**config.mk**
```make
export PLATFORM = ihp-sg13g2
export DESIGN_NAME = fmul_pipe
export DESIGN_NICKNAME = d
export VERILOG_FILES = /design/src/rtl/fmul_pipe.sv
export SDC_FILE = /design/constraint.sdc
export NUM_CORES = 2
export LEC_CHECK = 0
export ABC_AREA = 1
export BUFFER_PORTS_ARGS = -buffer_cell sg13g2_buf_2
export CAP_MARGIN = 20
export CORE_ASPECT_RATIO = 0.9
export CORE_MARGIN = 30
export CORE_UTILIZATION = 42
export CTS_CLUSTER_DIAMETER = 50
export DETAILED_ROUTE_END_ITERATION = 6
export PLACE_DENSITY = 0.64
export SLEW_MARGIN = 20
export SYNTH_ARGS = -nofsm -noshare
export SYNTH_HDL_FRONTEND = slang
export SYNTH_SLANG_ARGS = --single-unit
```
**constraint.sdc**
```tcl
create_clock -name clk -period 8.4 [get_ports clk]
set_input_delay 1.68 -clock clk [delete_from_list [all_inputs] [get_ports clk]]
set_output_delay 1.68 -clock clk [all_outputs]
set_load 0.1 [all_outputs]
```
**src/rtl/fmul_pipe.sv**
```systemverilog
// rtl/fmul_pipe.sv - 3-stage pipelined fp32 multiplier with valid/ready; FMUL_ROUND_NEAREST_EN selects round-to-nearest-even
module fmul_pipe #(
    parameter int TAG_W = 32
) (
    input  logic             clk,
    input  logic             rst,
    input  logic             in_valid,
    output logic             in_ready,
    input  logic [31:0]      in_a,
    input  logic [31:0]      in_b,
    input  logic [TAG_W-1:0] in_tag,
    output logic             out_valid,
    input  logic             out_ready,
    output logic [31:0]      out_prod,
    output logic [TAG_W-1:0] out_tag,
    output logic             busy
);

    // Truncation only ever looks at product bits 47..23, so the low bits are
    // not kept in that build; nearest-even needs the full product for sticky.
`ifdef FMUL_ROUND_NEAREST_EN
    localparam int PLSB = 0;
`else
    localparam int PLSB = 23;
`endif

    localparam logic [31:0] QNAN = 32'h7FC0_0000;

    // Global stall: every stage moves when the output register can be refilled.
    logic adv;

    // Stage 1 (unpack) registers
    logic              s1_valid;
    logic              s1_sign;
    logic signed [9:0] s1_esum;
    logic [23:0]       s1_ma;
    logic [23:0]       s1_mb;
    logic              s1_nan;
    logic              s1_inf;
    logic              s1_zero;
    logic [TAG_W-1:0]  s1_tag;

    // Stage 2 (multiply) registers
    logic              s2_valid;
    logic              s2_sign;
    logic signed [9:0] s2_esum;
    logic [47:PLSB]    s2_prod;
    logic              s2_nan;
    logic              s2_inf;
    logic              s2_zero;
    logic [TAG_W-1:0]  s2_tag;

    // Unpack combinational signals
    logic              a_zero;
    logic              b_zero;
    logic              a_inf;
    logic              b_inf;
    logic              a_nan;
    logic              b_nan;
    logic              u_nan;
    logic              u_inf;
    logic              u_zero;
    logic signed [9:0] u_esum;

    // Normalise/pack combinational signals
    logic [22:0]       frac;
    logic              round_up;
    logic [23:0]       frac_r;
    logic              norm_inc;
    logic signed [9:0] e_fin;
    logic [31:0]       packed_res;

    assign adv      = ~out_valid | out_ready;
    assign in_ready = adv & ~rst;
    assign busy     = s1_valid | s2_valid | out_valid;

    // Classify operands and resolve the special-value result class up front.
    always_comb begin
        a_zero = (in_a[30:23] == 8'h00);
        b_zero = (in_b[30:23] == 8'h00);
        a_inf  = (in_a[30:23] == 8'hFF) && (in_a[22:0] == 23'h0);
        b_inf  = (in_b[30:23] == 8'hFF) && (in_b[22:0] == 23'h0);
        a_nan  = (in_a[30:23] == 8'hFF) && (in_a[22:0] != 23'h0);
        b_nan  = (in_b[30:23] == 8'hFF) && (in_b[22:0] != 23'h0);
        u_nan  = a_nan | b_nan | (a_inf & b_zero) | (a_zero & b_inf);
        u_inf  = (a_inf | b_inf) & ~u_nan;
        u_zero = (a_zero | b_zero) & ~u_nan & ~u_inf;
        u_esum = {2'b00, in_a[30:23]} + {2'b00, in_b[30:23]} - 10'd127;
    end

    // Stage 1 register: capture unpacked operands; bubbles enter as invalid.
    always_ff @(posedge clk) begin
        if (rst) begin
            s1_valid <= 1'b0;
        end else if (adv) begin
            s1_valid <= in_valid;
            s1_sign  <= in_a[31] ^ in_b[31];
            s1_esum  <= u_esum;
            s1_ma    <= {1'b1, in_a[22:0]};
            s1_mb    <= {1'b1, in_b[22:0]};
            s1_nan   <= u_nan;
            s1_inf   <= u_inf;
            s1_zero  <= u_zero;
            s1_tag   <= in_tag;
        end
    end

    // Stage 2 register: 24x24 mantissa product, flags and tag ride along.
    always_ff @(posedge clk) begin
        if (rst) begin
            s2_valid <= 1'b0;
        end else if (adv) begin
            s2_valid <= s1_valid;
            s2_sign  <= s1_sign;
            s2_esum  <= s1_esum;
            s2_prod  <= (48 - PLSB)'(({24'h0, s1_ma} * {24'h0, s1_mb}) >> PLSB);
            s2_nan   <= s1_nan;
            s2_inf   <= s1_inf;
            s2_zero  <= s1_zero;
            s2_tag   <= s1_tag;
        end
    end

    // Normalise so the leading one sits above frac, round, then range-check.
    always_comb begin
        norm_inc = s2_prod[47];
`ifdef FMUL_ROUND_NEAREST_EN
        begin : rne
            logic [46:0] norm;
            logic        guard;
            logic        rnd;
            logic        sticky;
            norm     = s2_prod[47] ? s2_prod[46:0] : {s2_prod[45:0], 1'b0};
            frac     = norm[46:24];
            guard    = norm[23];
            rnd      = norm[22];
            sticky   = |norm[21:0];
            round_up = guard & (rnd | sticky | frac[0]);
        end
`else
        frac     = s2_prod[47] ? s2_prod[46:24] : s2_prod[45:23];
        round_up = 1'b0;
`endif
        frac_r = {1'b0, frac} + {23'h0, round_up};
        e_fin  = s2_esum + {9'h0, norm_inc} + {9'h0, frac_r[23]};

        if (s2_nan) begin
            packed_res = QNAN;
        end else if (s2_inf) begin
            packed_res = {s2_sign, 8'hFF, 23'h0};
        end else if (s2_zero) begin
            packed_res = {s2_sign, 31'h0};
        end else if (e_fin >= 10'sd255) begin
            packed_res = {s2_sign, 8'hFF, 23'h0};
        end else if (e_fin <= 10'sd0) begin
            packed_res = {s2_sign, 31'h0};
        end else begin
            packed_res = {s2_sign, e_fin[7:0], frac_r[22:0]};
        end
    end

    // Output register: only a valid operation overwrites prod/tag, so they
    // hold their last value across bubbles.
    always_ff @(posedge clk) begin
        if (rst) begin
            out_valid <= 1'b0;
            out_prod  <= 32'h0;
            out_tag   <= '0;
        end else if (adv) begin
            out_valid <= s2_valid;
            if (s2_valid) begin
                out_prod <= packed_res;
                out_tag  <= s2_tag;
            end
        end
    end

endmodule
```
==> reports/metrics.yaml <==
grt:
  gr-usage-metal3_pct: 13.1
  grt_use_metal4_pct: 0.300
  use_metal2_pct: 20.4
  grt_pass1_wl_mm: 192
  antenna_found_initial: 0
  gr-max-usage-layer: "Metal2"
  grt_start_max_net_pins: 9
  grt_pass1_vias: 31200
  track_usage_pct: 8.25
  grt_overflow: 0
sta:
  worst_pin_slew_ns: 0.761
  final_max_slew_viol_count: 0
  tns_ns: 0
  layout_min_cycle_time_ns: 4.72
  period_share_pct: 56.2
  final-hold-violation-count: 0
  fmax_mhz: 212
  slew_headroom_pct: 69.7
  fin_worst_skew_ns: 0.0200
  drv_fanout: 0
  setup_violations: 0
  rsz0062_at_grt: "no"
place:
  place_area_mm2: 0.0604
  io_buffers: 166
  hpwlAfterDp_mm: 106
  gp_congestion: 0.492
finish:
  antenna_cells: 0
  layout-drive-gt1-share_pct: 6.89
  final_cell_area_mm2: 0.0637
  final_nets: 5814
  syn_to_final_growth_pct: 7.30
  final_common_cell: "nand2_1"
  layout_common_cells: "1232 x nand2_1, 647 x inv_1, 499 x xnor2_1"
  fillers: 9051
synthesis:
  synth_area_per_cell_um2: 11.2
  syn_inst: 5295
  synth_seq_cells: 230
  synth_flop_cell: "dfrbpq_1"
  synth-seq-area-share_pct: 19.0
  netlist_area_mm2: 0.0594
  ys.warnings.count: 1
  synth_cell_types: 34
worst_setup_path:
  path_max_fanout: 8
  worstPathArrival_ns: 4.89
  worstSetupPathType: "reg -> reg"
  cp_slowest_stage_delay_ns: 0.25
  crit_slowest_cell: "buf_1"
  worstPathRequired_ns: 8.56
  endpoint_kind: "register"
  cpMostUsedCell: "nand2_2"
  r2r_slack_ns: 3.68
  setup.worst_path.start_class: "register"
min_path:
  hp-class: "reg -> reg"
die:
  initial_utilization_pct: 42.2
  dieHeight_um: 417
  ios: 167
  core-area_mm2: 0.141
  core.rowCount: 94
  die_x_um: 456
  tap_cells: 0
  dieArea_mm2: 0.190
clocking:
  cts_sinks: 230
  clk_latency_ns: 0.30
  cts-resized-gates: 0
  clockBufferDepth: 3
  postCtsHoldBufs: 0
  cts-root-buf: "buf_16"
  post-cts-setup-buffer-count: 0
  path_clk_slew_ns: 0.02
  cts_tree: "built"
  cts_max_level: 3
  cts_buffers: 54
drt:
  ant_nets: 0
  vias: 31500
  drt_iter0_drc: 1314
  drt_first_pass_iters: 5
  route.detailed.drc: 0
  detail_route.vias_per_cell: 5.49
  wl_per_cell_um: 21.4
  drt_wl_total_mm: 123
run:
  maxCapViolations: 0
outcome:
  status: "finished clean"
==> sequential cells by signal (all words and copies together), names as in the netlist <==
signal	count
out_prod	32
out_tag	32
s1_tag	32
s2_tag	32
s2_prod	25
s1_ma	23
s1_mb	23
s1_esum	10
s2_esum	10
out_valid	1
s1_inf	1
s1_nan	1
s1_sign	1
s1_valid	1
s1_zero	1
s2_inf	1
s2_nan	1
s2_sign	1
s2_valid	1
s2_zero	1
==> through the flow <==
stage,util (%),setup slack [ns],instances,hold slack [ns]
floorplan,-,4.17,5524,0.268
global placement,42.9,3.70,5658,0.274
detailed placement,42.9,3.61,5658,0.281
CTS,45.3,3.56,5745,0.268
global route,45.3,2.98,5745,0.282
finish,45.3,3.68,5745,0.279
==> worst max-delay path, delay by kind of cell, from the launching register on <==
kind,cells,cell delay (ns)
DFF,1,0.20
AOI/OAI and AO/OA,5,0.51
and+or+nand+nor,24,1.83
buffers and inverters,10,1.11
xor gates and xnor gates,6,0.95
==> per-layer routing <==
layer	wire length, um	share of wire (%)
Metal2	66700	54
Metal3	51900	42
Metal4	4330	3.5
Metal5	0	0
==> area by class of cell <==
type	count	area (um2)	area share, %
sequential	230	11300	17.7
clock buffer	72	3180	4.99
inverter	649	3550	5.56
multi-input combinational	4159	40800	64.0
tie	230	1670	2.62
clock inverter	15	122	0.191
timing repair buffer	390	3130	4.91
==> Yosys cell counts, drive strengths merged, types with 8 or more instances <==
cell    number  area [um2]
buf        256        3760
or2         15         136
inv        649        3550
nand3b       8         102
mux2        39         708
o21ai      265        2400
nand3      258        2340
a22oi       82         890
xor2       384        5570
dfrbpq     230       11300
a21o        87        1100
nor2       405        2970
xnor2      499        7240
nor2b      101         931
nand2b     138        1280
and2       120        1090
nor3        15         136
a21oi      376        3480
nand2     1342       10100
nor4        15         163
==> final timing paths <==
path	from	to	cells after the start
setup / recovery	s1_ma[3]$_DFFE_PP_	s2_prod[41]$_DFFE_PP_	45
hold / removal	s1_esum[4]$_DFFE_PP_	s2_esum[4]$_DFFE_PP_	2
setup reg to reg	s1_ma[3]$_DFFE_PP_	s2_prod[41]$_DFFE_PP_	45
hold reg to reg	s1_esum[4]$_DFFE_PP_	s2_esum[4]$_DFFE_PP_	2
==> kinds of logic (layout without fill, tap and decap cells) <==
logic type / Yosys count / after routing / share of synthesized area [%]
AND/OR/NAND/NOR: 2425 / 2425 / 32.6
buffers and inverters: 905 / 1126 / 12.3
XOR/XNOR: 883 / 883 / 21.6
AO/OA/AOI/OAI: 812 / 812 / 13.3
flip-flops: 230 / 230 / 19.0
multiplexers: 39 / 39 / 1.19
other: 1 / 230 / 0.0122
Power is not shown: default switching activity piles up to over one toggle a cycle in this logic, so the estimate is an artifact.
